**config.mk**
```make
export PLATFORM = ihp-sg13g2
export DESIGN_NAME = bounce_engine_flat
export DESIGN_NICKNAME = d
export VERILOG_FILES = /design/src/rtl/bounce_engine_if.sv /design/src/rtl/bounce_engine.sv /design/src/flat_wrapper.sv
export SDC_FILE = /design/constraint.sdc
export NUM_CORES = 1
export LEC_CHECK = 0
export BUFFER_PORTS_ARGS = -buffer_cell sg13g2_buf_2
export CAP_MARGIN = 5
export CORE_MARGIN = 20
export CORE_UTILIZATION = 65
export CTS_CLUSTER_SIZE = 7
export DETAILED_ROUTE_END_ITERATION = 8
export HOLD_SLACK_MARGIN = 0.08
export PLACE_DENSITY = 0.86
export SLEW_MARGIN = 20
export SYNTH_ARGS = -nofsm -noshare
export SYNTH_HDL_FRONTEND = slang
export SYNTH_SLANG_ARGS = --single-unit
```
**constraint.sdc**
```tcl
create_clock -name clk -period 4.1 [get_ports clk]
set_clock_uncertainty 0.15 [all_clocks]
set_input_delay 0.41 -clock clk [delete_from_list [all_inputs] [get_ports clk]]
set_output_delay 0.41 -clock clk [all_outputs]
set_load 0.01 [all_outputs]
```
**src/rtl/bounce_engine_if.sv**
```systemverilog
// Frame/pixel bus between the video timing logic and the bounce engine.
interface bounce_engine_if #(
    parameter int SCREEN_WIDTH  = 640,
    parameter int SCREEN_HEIGHT = 480
);
    logic                             frame_tick;
    logic                             pause;
    logic                             visible;
    logic [$clog2(SCREEN_WIDTH)-1:0]  position_x;
    logic [$clog2(SCREEN_HEIGHT)-1:0] position_y;
    logic [3:0]                       r;
    logic [3:0]                       g;
    logic [3:0]                       b;
    logic                             busy;
    logic                             overrun;
    logic [15:0]                      bounce_count;

    modport master (
        output frame_tick, pause, visible, position_x, position_y,
        input  r, g, b, busy, overrun, bounce_count
    );

    modport slave (
        input  frame_tick, pause, visible, position_x, position_y,
        output r, g, b, busy, overrun, bounce_count
    );
endinterface

```
**src/rtl/bounce_engine.sv**
```systemverilog
// Bouncing-box renderer: boxes move once per frame (one box per clock) and
// the pixel path paints the lowest-index box covering the current pixel.
module bounce_engine #(
    parameter int SCREEN_WIDTH  = 640,
    parameter int SCREEN_HEIGHT = 480,
    parameter int NUM_BOXES     = 2,
    parameter int BOX_WIDTH     = 100,
    parameter int BOX_HEIGHT    = 100,
    parameter int VEL_W         = 4
) (
    input logic             clk,
    input logic             rst_n,
    bounce_engine_if.slave  bus
);
    localparam int XW = $clog2(SCREEN_WIDTH);
    localparam int YW = $clog2(SCREEN_HEIGHT);
    localparam int IW = (NUM_BOXES > 1) ? $clog2(NUM_BOXES) : 1;
    localparam logic signed [XW+1:0] LX = (XW+2)'(SCREEN_WIDTH - BOX_WIDTH);
    localparam logic signed [YW+1:0] LY = (YW+2)'(SCREEN_HEIGHT - BOX_HEIGHT);
    localparam logic [IW-1:0] LAST = IW'(NUM_BOXES - 1);

    typedef enum logic {IDLE, UPDATE} state_t;

    state_t                   state, state_next;
    logic [IW-1:0]            index, index_next;

    logic [XW:0]              box_x     [NUM_BOXES];
    logic [YW:0]              box_y     [NUM_BOXES];
    logic signed [VEL_W-1:0]  box_xv    [NUM_BOXES];
    logic signed [VEL_W-1:0]  box_yv    [NUM_BOXES];
    logic [2:0]               box_color [NUM_BOXES];

    logic signed [XW+1:0]     tx;
    logic signed [YW+1:0]     ty;
    logic [XW:0]              new_x;
    logic [YW:0]              new_y;
    logic                     hit_x, hit_y;
    logic [2:0]               new_color;

    logic [NUM_BOXES-1:0]     in_box;
    logic                     pix_hit;
    logic [2:0]               pix_color;

    assign bus.busy = (state == UPDATE);

    always_ff @(posedge clk or negedge rst_n) begin
        if (!rst_n) begin
            state <= IDLE;
            index <= '0;
        end else begin
            state <= state_next;
            index <= index_next;
        end
    end

    always_comb begin
        state_next = state;
        index_next = index;
        case (state)
            IDLE: begin
                if (bus.frame_tick && !bus.pause) begin
                    state_next = UPDATE;
                    index_next = '0;
                end
            end
            UPDATE: begin
                if (index == LAST) begin
                    state_next = IDLE;
                    index_next = '0;
                end else begin
                    index_next = index + 1'b1;
                end
            end
            default: begin
                state_next = IDLE;
                index_next = '0;
            end
        endcase
    end

    // Trajectory is evaluated signed so a leftward/upward overshoot is seen as negative.
    always_comb begin
        tx = $signed({1'b0, box_x[index]}) + (XW+2)'(box_xv[index]);
        ty = $signed({1'b0, box_y[index]}) + (YW+2)'(box_yv[index]);

        if (tx < 0)       new_x = '0;
        else if (tx > LX) new_x = LX[XW:0];
        else              new_x = tx[XW:0];

        if (ty < 0)       new_y = '0;
        else if (ty > LY) new_y = LY[YW:0];
        else              new_y = ty[YW:0];

        hit_x = (tx < 0) || (tx >= LX);
        hit_y = (ty < 0) || (ty >= LY);
        new_color = (box_color[index] == 3'd7) ? 3'd1 : box_color[index] + 3'd1;
    end

    always_ff @(posedge clk or negedge rst_n) begin
        if (!rst_n) begin
            for (int i = 0; i < NUM_BOXES; i++) begin
                box_x[i]     <= (XW+1)'(50 + 100 * i);
                box_y[i]     <= (YW+1)'(50 + 50 * i);
                box_xv[i]    <= VEL_W'(2);
                box_yv[i]    <= VEL_W'(1 + i);
                box_color[i] <= 3'(7 - i);
            end
        end else if (state == UPDATE) begin
            box_x[index] <= new_x;
            box_y[index] <= new_y;
            box_xv[index] <= hit_x ? -box_xv[index] : box_xv[index];
            box_yv[index] <= hit_y ? -box_yv[index] : box_yv[index];
            if (hit_x || hit_y) box_color[index] <= new_color;
        end
    end

    always_ff @(posedge clk or negedge rst_n) begin
        if (!rst_n) begin
            bus.overrun      <= 1'b0;
            bus.bounce_count <= '0;
        end else begin
            if (state == UPDATE && bus.frame_tick && !bus.pause) bus.overrun <= 1'b1;
            if (state == UPDATE && (hit_x || hit_y) && bus.bounce_count != 16'hFFFF)
                bus.bounce_count <= bus.bounce_count + 16'd1;
        end
    end

    // Scan from the top index down so the lowest-index covering box wins.
    always_comb begin
        pix_hit   = 1'b0;
        pix_color = 3'd0;
        for (int i = 0; i < NUM_BOXES; i++) begin
            in_box[i] = ({2'b0, bus.position_x} >= {1'b0, box_x[i]}) &&
                        ({2'b0, bus.position_x} <  ({1'b0, box_x[i]} + (XW+2)'(BOX_WIDTH))) &&
                        ({2'b0, bus.position_y} >= {1'b0, box_y[i]}) &&
                        ({2'b0, bus.position_y} <  ({1'b0, box_y[i]} + (YW+2)'(BOX_HEIGHT)));
        end
        for (int i = NUM_BOXES - 1; i >= 0; i--) begin
            if (in_box[i]) begin
                pix_hit   = 1'b1;
                pix_color = box_color[i];
            end
        end
    end

    always_ff @(posedge clk or negedge rst_n) begin
        if (!rst_n) begin
            bus.r <= 4'h0;
            bus.g <= 4'h0;
            bus.b <= 4'h0;
        end else if (!bus.visible) begin
            bus.r <= 4'h0;
            bus.g <= 4'h0;
            bus.b <= 4'h0;
        end else if (pix_hit) begin
            bus.r <= {4{pix_color[2]}};
            bus.g <= {4{pix_color[1]}};
            bus.b <= {4{pix_color[0]}};
        end else begin
            bus.r <= 4'b0001;
            bus.g <= 4'b0001;
            bus.b <= 4'b0001;
        end
    end
endmodule

```
**src/flat_wrapper.sv**
```systemverilog
// flat-port wrapper written by rule: the top's interface ports become plain ports
module bounce_engine_flat 
#(
    parameter int SCREEN_WIDTH  = 640,
    parameter int SCREEN_HEIGHT = 480,
    parameter int NUM_BOXES     = 2,
    parameter int BOX_WIDTH     = 100,
    parameter int BOX_HEIGHT    = 100,
    parameter int VEL_W         = 4
)
  (clk, rst_n, bus_frame_tick, bus_pause, bus_visible, bus_position_x, bus_position_y, bus_r, bus_g, bus_b, bus_busy, bus_overrun, bus_bounce_count);
  bounce_engine_if #(.SCREEN_WIDTH(SCREEN_WIDTH), .SCREEN_HEIGHT(SCREEN_HEIGHT)) bus_i ();
  input logic clk;
  input logic rst_n;
  input wire logic [$bits(bus_i.frame_tick)-1:0] bus_frame_tick;
  input wire logic [$bits(bus_i.pause)-1:0] bus_pause;
  input wire logic [$bits(bus_i.visible)-1:0] bus_visible;
  input wire logic [$bits(bus_i.position_x)-1:0] bus_position_x;
  input wire logic [$bits(bus_i.position_y)-1:0] bus_position_y;
  output wire logic [$bits(bus_i.r)-1:0] bus_r;
  output wire logic [$bits(bus_i.g)-1:0] bus_g;
  output wire logic [$bits(bus_i.b)-1:0] bus_b;
  output wire logic [$bits(bus_i.busy)-1:0] bus_busy;
  output wire logic [$bits(bus_i.overrun)-1:0] bus_overrun;
  output wire logic [$bits(bus_i.bounce_count)-1:0] bus_bounce_count;
  assign bus_i.frame_tick = bus_frame_tick;
  assign bus_i.pause = bus_pause;
  assign bus_i.visible = bus_visible;
  assign bus_i.position_x = bus_position_x;
  assign bus_i.position_y = bus_position_y;
  assign bus_r = bus_i.r;
  assign bus_g = bus_i.g;
  assign bus_b = bus_i.b;
  assign bus_busy = bus_i.busy;
  assign bus_overrun = bus_i.overrun;
  assign bus_bounce_count = bus_i.bounce_count;
  bounce_engine #(.SCREEN_WIDTH(SCREEN_WIDTH), .SCREEN_HEIGHT(SCREEN_HEIGHT), .NUM_BOXES(NUM_BOXES), .BOX_WIDTH(BOX_WIDTH), .BOX_HEIGHT(BOX_HEIGHT), .VEL_W(VEL_W)) u_core (.clk(clk), .rst_n(rst_n), .bus(bus_i));
endmodule
```
**ihp-sg13g2_excerpts/config.mk**
```make
# Excerpt of ihp-sg13g2/config.mk
# A value set with ?= is a default, which the design's own settings replace.
export DONT_USE_CELLS += \
sg13g2_lgcp_1 \
sg13g2_sighold \
sg13g2_slgcp_1 \
sg13g2_dfrbp_2
export CORE_MARGIN ?= 17.5
export PLACE_DENSITY ?= 0.65
export MIN_ROUTING_LAYER    ?= Metal2
export MAX_ROUTING_LAYER    ?= Metal5
```
**ihp-sg13g2_excerpts/tech.lef**
```lef
# Excerpt of ihp-sg13g2/lef/sg13g2_tech.lef
LAYER Metal1
  TYPE ROUTING ;
  DIRECTION HORIZONTAL ;
  PITCH 0.42 ;
  WIDTH 0.16 ;
END Metal1
LAYER Metal2
  TYPE ROUTING ;
  DIRECTION VERTICAL ;
  PITCH 0.48 ;
  WIDTH 0.20 ;
END Metal2
LAYER Metal3
  TYPE ROUTING ;
  DIRECTION HORIZONTAL ;
  PITCH 0.42 ;
  WIDTH 0.20 ;
END Metal3
LAYER Metal4
  TYPE ROUTING ;
  DIRECTION VERTICAL ;
  PITCH 0.48 ;
  WIDTH 0.20 ;
END Metal4
LAYER Metal5
  TYPE ROUTING ;
  DIRECTION HORIZONTAL ;
  PITCH 0.42 ;
  WIDTH 0.20 ;
END Metal5
# Excerpt of ihp-sg13g2/lef/sg13g2_stdcell.lef
SITE CoreSite
  CLASS CORE ;
  SIZE 0.48 BY 3.78 ;
END CoreSite
```
**ihp-sg13g2_excerpts/setRC.tcl**
```tcl
# Excerpt of ihp-sg13g2/setRC.tcl
# kohm/um and pF/um, for estimates until the routed wires are extracted.
set_layer_rc -layer Metal2 -resistance 2.53519E-03 -capacitance 1.69121E-04
set_layer_rc -layer Metal3 -resistance 1.54329E-03 -capacitance 1.82832E-04
set_layer_rc -layer Metal4 -resistance 6.31424E-04 -capacitance 1.66454E-04
set_layer_rc -layer Metal5 -resistance 6.84051E-04 -capacitance 8.57431E-05
set_wire_rc -signal -resistance 2.07259E-03 -capacitance 1.73072E-04
set_wire_rc -clock -resistance 2.48603E-03 -capacitance 1.44812E-04
```
**ihp-sg13g2_excerpts/cells.lib**
```liberty
/* An excerpt, not the whole library; the values are those that the flow read. Cells: for some kinds
   of gate, the type with the most instances after synthesis of run 1. It also covers part of the
   worst setup path after layout of run 1. Some of that path's arcs have their delay table, in full.
   Of an arc's conditions, only those that set its delay on the path are kept. Everything else is
   left out. */
/* ihp-sg13g2/lib/sg13g2_stdcell_typ_1p20V_25C.lib */
library (sg13g2_stdcell_typ_1p20V_25C) {
  delay_model : table_lookup;
  capacitive_load_unit (1,pf);
  leakage_power_unit : "1pW";
  time_unit : "1ns";
  voltage_unit : "1V";
  input_threshold_pct_fall : 50;
  input_threshold_pct_rise : 50;
  nom_temperature : 25;
  nom_voltage : 1.2;
  output_threshold_pct_fall : 50;
  output_threshold_pct_rise : 50;
  slew_lower_threshold_pct_fall : 20;
  slew_lower_threshold_pct_rise : 20;
  slew_upper_threshold_pct_fall : 80;
  slew_upper_threshold_pct_rise : 80;
  operating_conditions (sg13g2_stdcell_typ_1p20V_25C) {
    process : 1;
    temperature : 25;
    voltage : 1.2;
  }
  lu_table_template (TIMING_DELAY_7x7ds1) {
    variable_1 : input_net_transition;
    variable_2 : total_output_net_capacitance;
  }
  cell (sg13g2_dfrbpq_1) {
    area : 48.9888;
    cell_leakage_power : 510.516;
    pin (Q) {
      direction : "output";
      function : "IQ";
    }
    pin (CLK) {
      direction : "input";
      capacitance : 0.00276968;
    }
    pin (D) {
      direction : "input";
      capacitance : 0.00141962;
    }
    pin (RESET_B) {
      direction : "input";
      capacitance : 0.00508666;
    }
    ff (IQ,IQN) {
      clear : "RESET_B'";
      clocked_on : "CLK";
      next_state : "D";
    }
  }
  cell (sg13g2_mux2_1) {
    area : 18.144;
    pin (X) {
      direction : "output";
      function : "(!S*A0)+(S*A1)";
      timing () {
        related_pin : "S";
        timing_sense : negative_unate;
        timing_type : combinational;
        when : "(A0 * !A1)";
        cell_fall (TIMING_DELAY_7x7ds1) {
          index_1 ("0.0186, 0.0966, 0.174, 0.3294, 0.6408, 1.263, 2.5074");
          index_2 ("0.001, 0.0234, 0.039, 0.0648, 0.108, 0.18, 0.3");
          values ( \
            "0.138607, 0.204684, 0.240811, 0.299048, 0.395457, 0.555442, 0.821987", \
            "0.171992, 0.237997, 0.274246, 0.332492, 0.428918, 0.58914, 0.855724", \
            "0.193266, 0.259153, 0.295551, 0.353757, 0.450214, 0.610351, 0.876965", \
            "0.223782, 0.289763, 0.326061, 0.384371, 0.480781, 0.640974, 0.90745", \
            "0.268417, 0.334422, 0.370815, 0.429111, 0.525507, 0.685743, 0.952196", \
            "0.330238, 0.396961, 0.433315, 0.491585, 0.588106, 0.748273, 1.01484", \
            "0.412935, 0.481315, 0.517845, 0.576458, 0.672935, 0.833431, 1.0999" \
          );
        }
      }
    }
    pin (A0) {
      direction : "input";
      capacitance : 0.00278055;
    }
    pin (A1) {
      direction : "input";
      capacitance : 0.00288461;
    }
    pin (S) {
      direction : "input";
      capacitance : 0.00505031;
    }
  }
  cell (sg13g2_nand2_1) {
    area : 7.2576;
    cell_leakage_power : 81.2456;
    pin (Y) {
      direction : "output";
      function : "!(A*B)";
    }
    pin (A) {
      direction : "input";
      capacitance : 0.00288593;
    }
    pin (B) {
      direction : "input";
      capacitance : 0.00297812;
    }
  }
  cell (sg13g2_nor2_1) {
    area : 7.2576;
    cell_leakage_power : 82.9235;
    pin (Y) {
      direction : "output";
      function : "!(A+B)";
    }
    pin (A) {
      direction : "input";
      capacitance : 0.00304068;
    }
    pin (B) {
      direction : "input";
      capacitance : 0.00291906;
    }
  }
  cell (sg13g2_nor4_1) {
    area : 10.8864;
    pin (Y) {
      direction : "output";
      function : "!(A+B+C+D)";
      timing () {
        related_pin : "C";
        timing_sense : negative_unate;
        timing_type : combinational;
        cell_rise (TIMING_DELAY_7x7ds1) {
          index_1 ("0.0186, 0.0966, 0.174, 0.3294, 0.6408, 1.263, 2.5074");
          index_2 ("0.001, 0.0234, 0.039, 0.0648, 0.108, 0.18, 0.3");
          values ( \
            "0.0976314, 0.364548, 0.54786, 0.850522, 1.35733, 2.20188, 3.60953", \
            "0.121566, 0.390387, 0.574334, 0.877756, 1.38513, 2.22972, 3.63807", \
            "0.138547, 0.414868, 0.598958, 0.902999, 1.41077, 2.25563, 3.66303", \
            "0.163263, 0.464243, 0.65016, 0.954189, 1.46602, 2.3075, 3.71508", \
            "0.196513, 0.553397, 0.750414, 1.06015, 1.56927, 2.41505, 3.82401", \
            "0.248166, 0.692321, 0.918785, 1.25439, 1.78005, 2.62844, 4.03674", \
            "0.331906, 0.897811, 1.17703, 1.5711, 2.1554, 3.04668, 4.46944" \
          );
        }
      }
    }
    pin (A) {
      direction : "input";
      capacitance : 0.00298675;
    }
    pin (B) {
      direction : "input";
      capacitance : 0.003003;
    }
    pin (C) {
      direction : "input";
      capacitance : 0.00297233;
    }
    pin (D) {
      direction : "input";
      capacitance : 0.00283259;
    }
  }
  cell (sg13g2_o21ai_1) {
    area : 9.072;
    cell_leakage_power : 126.64;
    pin (Y) {
      direction : "output";
      function : "!((A1+A2)*B1)";
    }
    pin (A1) {
      direction : "input";
      capacitance : 0.00337155;
    }
    pin (A2) {
      direction : "input";
      capacitance : 0.0033406;
    }
    pin (B1) {
      direction : "input";
      capacitance : 0.00320963;
    }
  }
}
```
[Cells and area after synthesis of run 1, for the excerpt's cell types]
Instances and area
  o21ai_1: count 110, total area 997.9 µm²
  dfrbpq_1: count 85, total area 4164.0 µm²
  nand2_1: count 84, total area 609.6 µm²
  nor2_1: count 66, total area 479.0 µm²
  mux2_1: count 28, total area 508.0 µm²
  nor4_1: count 8, total area 87.1 µm²
  types not in the excerpt (31): count 658, total area 6924.7 µm²
  total: count 1039, total area 13770.4 µm²

[Cell delays on the worst setup path of the routed design of run 1]
With extracted wires. A load is pins plus wire; the timer also models wire resistance, so a delay can differ from the table's value at that load.
Launch
  path kind: register to register
  launch clock arrival: 0.2904 ns
Arcs
  dfrbpq_1: arc CLK->Q, edge in and out rise->fall, input wire delay 0.0000 ns, input transition 0.0277 ns, fanout 8, load 0.0364 pF, cell delay 0.2421 ns
  inv_1: arc A->Y, edge in and out fall->rise, input wire delay 0.0007 ns, input transition 0.1169 ns, fanout 7, load 0.0366 pF, cell delay 0.1750 ns
  buf_1: arc A->X, edge in and out rise->rise, input wire delay 0.0004 ns, input transition 0.1610 ns, fanout 7, load 0.0408 pF, cell delay 0.2153 ns
  buf_1: arc A->X, edge in and out rise->rise, input wire delay 0.0007 ns, input transition 0.1716 ns, fanout 8, load 0.0327 pF, cell delay 0.1961 ns
  buf_1: arc A->X, edge in and out rise->rise, input wire delay 0.0002 ns, input transition 0.1395 ns, fanout 6, load 0.0228 pF, cell delay 0.1594 ns
  nor2_1: arc B->Y, edge in and out rise->fall, input wire delay 0.0001 ns, input transition 0.1005 ns, fanout 2, load 0.0075 pF, cell delay 0.0662 ns
  a21oi_1: arc B1->Y, edge in and out fall->rise, input wire delay 0.0001 ns, input transition 0.0492 ns, fanout 4, load 0.0167 pF, cell delay 0.1504 ns
  nand2_1: arc A->Y, edge in and out rise->fall, input wire delay 0.0002 ns, input transition 0.1610 ns, fanout 3, load 0.0114 pF, cell delay 0.1246 ns
  or2_1: arc B->X, edge in and out fall->fall, input wire delay 0.0001 ns, input transition 0.0974 ns, fanout 4, load 0.0151 pF, cell delay 0.1594 ns
  and2_1: arc B->X, edge in and out fall->fall, input wire delay 0.0002 ns, input transition 0.0650 ns, fanout 2, load 0.0079 pF, cell delay 0.1004 ns
  a221oi_1: arc B2->Y, edge in and out fall->rise, input wire delay 0.0001 ns, input transition 0.0352 ns, fanout 5, load 0.0224 pF, cell delay 0.3048 ns
  a221oi_1: arc C1->Y, edge in and out rise->fall, input wire delay 0.0003 ns, input transition 0.3343 ns, fanout 6, load 0.0285 pF, cell delay 0.2303 ns
  buf_1: arc A->X, edge in and out fall->fall, input wire delay 0.0008 ns, input transition 0.2027 ns, fanout 8, load 0.0528 pF, cell delay 0.2345 ns
  nor4_1: arc C->Y, edge in and out fall->rise, input wire delay 0.0005 ns, input transition 0.1685 ns, fanout 1, load 0.0058 pF, cell delay 0.1959 ns
  mux2_1: arc S->X, edge in and out rise->fall, input wire delay 0.0000 ns, input transition 0.1797 ns, fanout 1, load 0.0020 pF, cell delay 0.1973 ns
End of the path
  arrival: 3.0465 ns
  data required time: 4.1289 ns
  path slack: 1.0824 ns

==> results of run 1 <==
-- final timing paths --
path / end / startpoint / slack (ns)
min reg2reg: u_core.box_xv[0] / u_core.box_xv[0] / 0.12
max in group asynchronous: u_core.box_y[16] / rst_n / 2.90
min: u_core.box_xv[0] / u_core.box_xv[0] / 0.12
min in group asynchronous: u_core.bus.bounce_count[9] / rst_n / 0.37
max reg2reg: u_core.bus.bounce_count[13] / u_core.index / 1.08
max: u_core.bus.bounce_count[13] / u_core.index / 1.08
-- sequential cells by signal, summed over array words and instances (netlist names) --
signal / count
u_core.box_color: 6
u_core.box_x: 20
u_core.box_xv: 8
u_core.box_y: 18
u_core.box_yv: 8
u_core.bus.b: 2
u_core.bus.bounce_count: 16
u_core.bus.busy: 1
u_core.bus.g: 2
u_core.bus.overrun: 1
u_core.bus.r: 2
u_core.index: 1
-- cell type report --
type | count | area, µm² | share of cell area
clock buffer | 17 | 749 | 0.0513
clock inverter | 11 | 59.9 | 0.00410
sequential | 85 | 4160 | 0.285
multi-input combinational | 795 | 8290 | 0.568
inverter | 54 | 296 | 0.0202
timing repair buffer | 131 | 1050 | 0.0717
-- cells in the final DEF, fill, tap and decap left out, types with 2 or more instances in the layout --
| cell type | count |
|---|---|
| a21o_1 | 24 |
| a21oi_1 | 63 |
| a221oi_1 | 21 |
| a22oi_1 | 23 |
| and2_1 | 30 |
| and3_1 | 7 |
| and4_1 | 9 |
| buf_1 | 78 |
| buf_16 | 16 |
| buf_2 | 53 |
| dfrbpq_1 | 85 |
| inv_1 | 64 |
| mux2_1 | 28 |
| mux4_1 | 2 |
| nand2_1 | 84 |
| nand2b_1 | 38 |
| nand3_1 | 61 |
| nand3b_1 | 18 |
| nand4_1 | 31 |
| nor2_1 | 66 |
| nor2_2 | 2 |
| nor2b_1 | 34 |
| nor3_1 | 30 |
| nor3_2 | 6 |
| nor4_1 | 8 |
| nor4_2 | 10 |
| o21ai_1 | 110 |
| or2_1 | 14 |
| or3_1 | 4 |
| or4_1 | 3 |
| xnor2_1 | 34 |
| xor2_1 | 33 |
-- metrics by stage --
stage               hold slack (ns)  power, mW
detailed placement            0.114       3.52
global placement              0.105       3.47
global route                  0.133       4.67
floorplan                     0.117       3.20
finish                        0.120       4.41
CTS                           0.121       4.39
-- logic make-up after synthesis --
logic type             synth area share
XOR/XNOR                         0.0706
multiplexers                     0.0439
AO/OA/AOI/OAI                     0.176
AND/OR/NAND/NOR                   0.311
flip-flops                        0.302
buffers and inverters            0.0957
-- critical path: stages (launching register included) --
cell	delay, ns
dfrbpq_1	0.24
inv_1	0.18
buf_1	0.22
buf_1	0.20
buf_1	0.16
nor2_1	0.07
a21oi_1	0.15
nand2_1	0.12
or2_1	0.16
and2_1	0.10
a221oi_1	0.30
a221oi_1	0.23
buf_1	0.23
nor4_1	0.20
mux2_1	0.20
-- synthesized netlist by cell type (3+ instances only) --
cell / count
a21oi_1: 63
nor2_1: 66
nor4_1: 8
a22oi_1: 23
buf_4: 10
buf_1: 64
nor4_2: 10
inv_1: 53
nand2b_1: 38
nand3b_1: 18
nand3_1: 61
or4_1: 3
or3_1: 4
mux2_1: 28
a21o_1: 24
dfrbpq_1: 85
nand2_1: 84
o21ai_1: 110
nor2b_1: 34
or2_1: 14
and4_1: 9
buf_2: 25
buf_8: 4
a221oi_1: 21
and2_1: 30
xnor2_1: 34
nor3_2: 6
and3_1: 7
nor3_1: 30
nand4_1: 31
xor2_1: 33
-- power by group --
part | internal [mW] | switching, mW | total, mW
logic | 0.826 | 1.19 | 2.01
registers | 1.38 | 0.164 | 1.55
clock network | 0.591 | 0.265 | 0.856
-- layer usage --
metal   part of all wire  track usage
Metal2              0.50        0.260
Metal4             0.049      0.00224
Metal5            0.0015            0
Metal3              0.45        0.164
==> run_results.csv, run 1 <==
group,metric,value,unit
sta,setup_ws,1.08,ns
sta,rsz0062_at_grt,"false",
detailed_routing,routed_wl,26200,µm
grt,grt_pass1_wl,42500,µm
finish,final_nets,1108,
cts,path_clk_slew,0.03,ns
worst_setup_path,required,4.13,ns
pwr,power_leakage,431,nW
floorplanning,die_w,186,µm
detailed_routing,vias,7371,
floorplanning,rows,37,
worst_setup_path,critPathMaxFanout,8,
worst_hold_path,whs_path_depth,0,
logic_synthesis,synth_area_leaders,"dfrbpq_1, o21ai_1, nand2_1",
floorplanning,ios,54,
detailed_routing,drtAntennaViolNets,0,
cts,cts-root-buf,"buf_8",
worst_setup_path,r2r_cells,14,
pwr,power_density,302,nW/µm²
worst_setup_path,cp-start-kind,"register",
detailed_routing,drtPass1Iterations,5,
grt,track_usage,0.104,
sta,fin_crit,3.02,ns
logic_synthesis,ys_ff_latch,85,
detailed_routing,dr_wl_metal3,11900,µm
finish,finalNonFillerCells,1093,
grt,antenna_found_initial,0,
sta,max_freq,331,MHz
finish,drive_above_1_share,0.0833,
worst_setup_path,arrival,3.05,ns
floorplanning,core-area,20300,µm²
logic_synthesis,synth_fp_nets,1063,
place,hpwl,21000,µm
detailed_routing,vias_per_cell,6.74,
sta,relSlewSlack,0.825,
logic_synthesis,ys_types,37,
grt,overflow,0,
floorplanning,tap_cells,0,
logic_synthesis,yosysTopAreaCell,"dfrbpq_1",
worst_setup_path,path_class,"reg2reg",
cts,ctsHoldBuffers,0,
detailed_routing,route.detailed.drc,0,
logic_synthesis,ys_seq_area_frac,0.302,
cts,postCtsSetupRepairBufs,0,
place,gp_congestion,0.526,
cts,post_cts_resize_count,0,
sta,hold_violations,0,
sta,drv_fanout,1,
sta,tightest_slew,0.438,ns
detailed_routing,wl_metal4,1290,µm
run_status,violations,"max-fanout violations",
sta,finalSetupTns,0,ns
logic_synthesis,synthCells,1039,
floorplanning,die-height,186,µm
place,portBuffers,53,
finish,fin_util,0.720,
finish,design_area,14600,µm²
cts,tritoncts,"done",
logic_synthesis,synth.avg_cell_area,13.3,µm²
logic_synthesis,yosys_warnings,1,
logic_synthesis,netlist_area,13800,µm²
worst_hold_path,min_path_type,"reg2reg",
sta,drv_slew,0,
floorplanning,dieArea,34400,µm²
pwr,ir_worst_vdd,0.00521,V
finish,areaGrowthSynthToFinish,6.06,%
cts,cts_buffer_depth,2,
job,drv_cap,0,
place,place_area,13800,µm²
logic_synthesis,synth.top_cell.area_share,0.302,
sta,final.period_utilization,0.736,
finish,nFillCells,993,
place,pre_cts_ws,1.13,ns
floorplanning,initial_core_util,0.679,
detailed_routing,wl_per_cell,24.0,µm
grt,grt_max_degree,17,
sta,setup_viol,0,
grt,grt_pass1_vias,6932,
cts,htreeDepth,4,
detailed_routing,wl_metal2,13000,µm
detailed_routing,drt-initial-drc-count,495,
cts,clk_latency,0.30,ns
cts,clkSinkCount,85,
finish,antenna_cells,0,
logic_synthesis,ys.flop_type,"dfrbpq_1",
worst_setup_path,critPathCaptureType,"register",
cts,cts_buffers,17,
run_status,outcome,"finished, violations left",
place,place_inst,1065,
Note: power is estimated with default switching activity, not from simulation.
==> inputs of run 2 (changes only) <==
--- a/config.mk
+++ b/config.mk
@@ -8,11 +8,11 @@
 export BUFFER_PORTS_ARGS = -buffer_cell sg13g2_buf_2
 export CAP_MARGIN = 5
 export CORE_MARGIN = 20
-export CORE_UTILIZATION = 65
+export CORE_UTILIZATION = 63
 export CTS_CLUSTER_SIZE = 7
 export DETAILED_ROUTE_END_ITERATION = 8
 export HOLD_SLACK_MARGIN = 0.08
-export PLACE_DENSITY = 0.86
+export PLACE_DENSITY = 0.83
 export SLEW_MARGIN = 20
 export SYNTH_ARGS = -nofsm -noshare
 export SYNTH_HDL_FRONTEND = slang
==> constraint.sdc (replaced) <==
create_clock -name clk -period 2.9 [get_ports clk]
set_clock_uncertainty 0.15 [all_clocks]
set_input_delay 0.29 -clock clk [delete_from_list [all_inputs] [get_ports clk]]
set_output_delay 0.29 -clock clk [all_outputs]
set_load 0.01 [all_outputs]
==> run_results.csv, run 2 (synthesis results as in run 1) <==
group,metric,value,unit
finish,top_register,"u_core.box_x",
detailed_routing,vias_per_cell,6.72,
pwr,p_seq_frac,0.346,
pwr,switching_share,0.369,
grt,use_metal4,0.00289,
pwr,ir_worst_vdd,0.0105,V
detailed_routing,route.detailed.drc,0,
place,place_inst,1075,
finish,final_common_cell,"o21ai_1",
floorplanning,core-area,21200,µm²
pwr,power_density,427,nW/µm²
sta,fin_crit,2.66,ns
finish,areaGrowthSynthToFinish,7.33,%
grt,grt_busiest_layer,"Metal2",
cts,cts-root-buf,"buf_8",
detailed_routing,drt-initial-drc-count,487,
sta,setup_viol,0,
floorplanning,tap_cells,0,
grt,grt_max_degree,17,
sta,setup_ws,0.238,ns
floorplanning,initial_core_util,0.651,
finish,antenna_cells,0,
pwr,power_leakage,480,nW
worst_setup_path,arrival,2.69,ns
sta,drv_slew,0,
grt,antenna_found_initial,0,
pwr,comb_power_share,0.460,
grt,grt_util_metal3,0.165,
sta,drv_fanout,1,
detailed_routing,drtAntennaViolNets,0,
worst_setup_path,cp_cell_sequence,"buf_2 -> buf_1 -> nor2b_1 -> a22oi_1 -> nand2_1 -> o21ai_1 -> nand3_1 -> buf_4 -> o21ai_1 -> a221oi_1 -> a221oi_1 -> buf_2 -> buf_2 -> nor4_1 -> xor2_1",
sta,final.period_utilization,0.918,
place,portBuffers,53,
floorplanning,die-height,188,µm
worst_setup_path,max_stage_delay,0.23,ns
worst_setup_path,path_class,"reg2reg",
sta,tightest_slew,0.506,ns
cts,path_clk_slew,0.03,ns
worst_setup_path,cp-start-kind,"register",
floorplanning,dieArea,35300,µm²
grt,grt_pass1_vias,7196,
grt,gr-usage-metal2,0.262,
cts,clk_latency,0.31,ns
place,pre_cts_ws,0.141,ns
finish,reg_top3,"u_core.box_x: 20 flops, u_core.box_y: 18 flops, u_core.bus.bounce_count: 16 flops",
sta,relSlewSlack,0.798,
run_status,outcome,"finished, violations left",
worst_setup_path,critPathMaxFanout,8,
sta,hold_violations,0,
place,gp_congestion,0.525,
sta,finalSetupTns,0,ns
worst_setup_path,critPathCaptureType,"register",
worst_setup_path,worst_path_max_delay_cell,"a221oi_1",
pwr,pwr-share-clk,0.194,
grt,overflow,0,
finish,layout_common_cells,"o21ai_1, buf_1, dfrbpq_1",
finish,finalNonFillerCells,1111,
worst_hold_path,min_path_type,"reg2reg",
floorplanning,ios,54,
pwr,power_switching,2.33,mW
cts,cts_buffers,17,
cts,clkSinkCount,85,
worst_setup_path,required,2.93,ns
floorplanning,rows,38,
sta,max_freq,376,MHz
place,hpwl,21600,µm
detailed_routing,vias,7465,
detailed_routing,routed_wl,28100,µm
finish,drive_above_1_share,0.0873,
run_status,violations,"max-fanout violations",
finish,final_nets,1126,
cts,tritoncts,"done",
cts,htreeDepth,4,
finish,largest_reg_flops,20,
job,drv_cap,0,
sta,rsz0062_at_grt,"false",
worst_setup_path,cp_common_cell,"buf_2",
pwr,p_int,3.99,mW
detailed_routing,wl_per_cell,25.3,µm
detailed_routing,drtPass1Iterations,4,
grt,grt_pass1_wl,44700,µm
finish,nFillCells,1067,
grt,track_usage,0.105,
floorplanning,die_w,188,µm
cts,cts_buffer_depth,2,
## run 2: cell type report
| type | count | area [µm²] | share of cell area |
|---|---|---|---|
| Timing Repair Buffer | 149 | 1220 | 0.0826 |
| Inverter | 54 | 296 | 0.0200 |
| Sequential cell | 85 | 4160 | 0.282 |
| Clock inverter | 11 | 59.9 | 0.00405 |
| Multi-Input combinational cell | 795 | 8290 | 0.561 |
| Clock buffer | 17 | 749 | 0.0507 |
## run 2: stage by stage
stage	power, mW	util	hold WS [ns]	cell area, µm²
2_1_floorplan	4.53	-	0.117	13800
3_3_place_gp	4.95	0.655	0.109	13900
3_5_place_dp	5.01	0.655	0.108	13900
4_1_cts	6.28	0.695	0.101	14700
5_1_grt	6.69	0.698	0.115	14800
6_report	6.32	0.698	0.115	14800
## run 2: repair_timing
action,in CTS,in global routing
setup endpoints to repair,0,22
hold buffers,2,1
hold endpoints to repair,4,2
resized for setup,0,2
setup buffers,0,5
## run 2: per-layer routing
layer / wire [µm] / part of all wire
Metal2: 14200 / 0.50
Metal4: 1350 / 0.048
Metal5: 7 / 0.00025
Metal3: 12600 / 0.45
## run 2: final timing paths
kind                                  startpoint                           to  slack [ns]  depth (start not counted)
worst max-delay path                u_core.index   u_core.bus.bounce_count[5]        0.24                         15
worst min-delay path            u_core.box_xv[4]             u_core.box_xv[4]        0.11                          0
worst max register to register      u_core.index   u_core.bus.bounce_count[5]        0.24                         15
worst min register to register  u_core.box_xv[4]             u_core.box_xv[4]        0.11                          0
max in group asynchronous                  rst_n              u_core.box_y[6]        1.56                          4
min in group asynchronous                  rst_n  u_core.bus.bounce_count[11]        0.45                          2
## run 2: power by group through the flow
stage | clock network [mW] | registers, mW | logic [mW]
2_1_floorplan | 0 | 2.04 | 2.49
3_3_place_gp | 0 | 2.19 | 2.76
3_5_place_dp | 0 | 2.20 | 2.81
4_1_cts | 1.23 | 2.18 | 2.86
5_1_grt | 1.28 | 2.21 | 3.20
6_report | 1.23 | 2.18 | 2.91
## run 2: critical path: cells and delay by family (launching register included)
kind,cells,cell delay (ns)
buf+inv,5,0.75
compound gates,5,0.70
simple gates,4,0.59
flops,1,0.21
xor+xnor,1,0.14
==> inputs of run 3 (changes only) <==
--- a/config.mk
+++ b/config.mk
@@ -8,11 +8,10 @@
 export BUFFER_PORTS_ARGS = -buffer_cell sg13g2_buf_2
 export CAP_MARGIN = 5
 export CORE_MARGIN = 20
-export CORE_UTILIZATION = 63
+export CORE_UTILIZATION = 25
 export CTS_CLUSTER_SIZE = 7
 export DETAILED_ROUTE_END_ITERATION = 8
 export HOLD_SLACK_MARGIN = 0.08
-export PLACE_DENSITY = 0.83
 export SLEW_MARGIN = 20
 export SYNTH_ARGS = -nofsm -noshare
 export SYNTH_HDL_FRONTEND = slang
==> run_results.csv, run 3 (synthesis results as in run 1) <==
group,metric,value,unit
job,drv_cap,0,
grt,grt_pass1_wl,46800,µm
floorplanning,tap_cells,0,
finish,nFillCells,3733,
worst_setup_path,r2r_end,"u_core.box_color[5]",
sta,rsz0062_at_grt,"false",
worst_setup_path,cp-start-kind,"register",
pwr,power_density,429,nW/µm²
floorplanning,initial_core_util,0.255,
pwr,p_total,6.32,mW
worst_setup_path,r2r-start,"u_core.index",
detailed_routing,wl_per_cell,26.4,µm
place,hpwl,23200,µm
detailed_routing,vias_per_cell,6.63,
worst_hold_path,min_path_type,"reg2reg",
floorplanning,rows,61,
place,gp_congestion,0.515,
sta,drv_slew,0,
sta,final.period_utilization,0.918,
cts,htreeDepth,4,
detailed_routing,routed_wl,29200,µm
pwr,p_seq_frac,0.347,
floorplanning,ios,54,
detailed_routing,drt-initial-drc-count,391,
worst_setup_path,cp_cell_sequence,"buf_1 -> buf_2 -> buf_2 -> mux2_1 -> nand3_1 -> nor3_1 -> a21oi_1 -> a21o_1 -> a21oi_1 -> nand4_1 -> a221oi_1 -> buf_8 -> buf_1 -> nor4_2 -> xor2_1",
finish,final_common_cell,"o21ai_1",
grt,use_metal4,0.000737,
finish,areaGrowthSynthToFinish,7.02,%
finish,fin_util,0.273,
pwr,p_int,3.99,mW
floorplanning,dieArea,75500,µm²
grt,grt_util_metal3,0.0907,
finish,largest_reg_flops,20,
sta,hold_violations,0,
grt,gr-usage-metal2,0.115,
floorplanning,die-height,275,µm
finish,drive_above_1_share,0.0932,
worst_setup_path,critPathCaptureType,"register",
pwr,switching_share,0.367,
sta,drv_fanout,1,
detailed_routing,drtAntennaViolNets,0,
cts,path_clk_slew,0.03,ns
finish,top_register,"u_core.box_x",
sta,finalSetupTns,0,ns
finish,finalNonFillerCells,1105,
finish,final_nets,1120,
grt,overflow,0,
pwr,comb_power_share,0.459,
cts,tritoncts,"done",
worst_setup_path,critPathMaxFanout,8,
grt,antenna_found_initial,0,
finish,antenna_cells,0,
finish,layout_common_cells,"o21ai_1, dfrbpq_1, nand2_1",
pwr,pwr-share-clk,0.195,
grt,track_usage,0.0512,
worst_setup_path,rrSetupSlack,0.24,ns
cts,clkSinkCount,85,
sta,setup_viol,0,
grt,grt_busiest_layer,"Metal2",
detailed_routing,route.detailed.drc,0,
cts,cts-root-buf,"buf_8",
worst_setup_path,worst_path_max_delay_cell,"a221oi_1",
worst_setup_path,required,2.92,ns
run_status,outcome,"finished, violations left",
sta,tightest_slew,0.440,ns
run_status,violations,"max-fanout violations",
pwr,ir_worst_vdd,0.00761,V
pwr,power_switching,2.32,mW
worst_hold_path,whs_path_depth,0,
sta,setup_ws,0.238,ns
worst_hold_path,hold_start,"u_core.box_yv[0]",
place,portBuffers,53,
worst_setup_path,arrival,2.68,ns
place,place_inst,1070,
grt,grt_max_degree,17,
place,pre_cts_ws,0.239,ns
sta,max_freq,376,MHz
detailed_routing,drtPass1Iterations,4,
cts,clk_latency,0.30,ns
worst_setup_path,max_stage_delay,0.25,ns
grt,grt_pass1_vias,7357,
finish,reg_top3,"u_core.box_x: 20 flops, u_core.box_y: 18 flops, u_core.bus.bounce_count: 16 flops",
floorplanning,die_w,275,µm
pwr,power_leakage,2510,nW
worst_setup_path,path_class,"reg2reg",
sta,fin_crit,2.66,ns
worst_setup_path,r2r_cells,15,
sta,relSlewSlack,0.824,
detailed_routing,vias,7321,
sta,hold-worst-slack,0.0828,ns
cts,cts_buffer_depth,2,
cts,cts_buffers,17,
floorplanning,core-area,54000,µm²
place,place_area,13900,µm²
worst_hold_path,worst_hold_path.endpoint,"u_core.box_yv[0]",
finish,design_area,14700,µm²
## run 3: power by group through the flow
stage / clock [mW] / combinational (mW) / sequential [mW]
final: 1.23 / 2.90 / 2.19
after global routing: 1.29 / 3.22 / 2.23
after CTS: 1.24 / 2.86 / 2.19
after detailed placement: 0 / 2.84 / 2.21
after global placement: 0 / 2.80 / 2.20
after floorplan: 0 / 2.49 / 2.04
## run 3: cell type report
cell class                 instances  area, µm²  share of cell area
clock buffer                      17        749              0.0508
clock inverter                    11       59.9             0.00406
inverter                          54        296              0.0201
multi-input combinational        795       8290               0.562
sequential                        85       4160               0.283
timing repair buffer             143       1180              0.0800
## run 3: worst max path at each step
stage / end / startpoint
after global routing: u_core.box_color[5] / u_core.index
after global placement: u_core.bus.bounce_count[8] / u_core.index
after CTS: u_core.bus.bounce_count[8] / u_core.index
after floorplan: u_core.bus.bounce_count[14] / u_core.index
final: u_core.box_color[5] / u_core.index
after detailed placement: u_core.bus.bounce_count[8] / u_core.index
## run 3: critical path: cells and delay by family (launching register included)
kind,cells,cell delay [ns]
muxes,1,0.21
buffers and inverters,5,0.77
xor gates and xnor gates,1,0.10
AOI/OAI and AO/OA,4,0.57
and+or+nand+nor,4,0.52
DFF,1,0.21
## run 3: routing by layer
metal	up-vias	wire [µm]
Metal1	3780	-
Metal2	3379	14000
Metal3	162	14300
Metal4	0	833
Metal5	-	0
## run 3: repair_timing
item / CTS / global route
endpoints found under the hold margin: 2 / 0
setup buffers: 0 / 6
resized for setup: 0 / 2
hold buffers: 1 / 0
setup endpoints to repair: 0 / 13
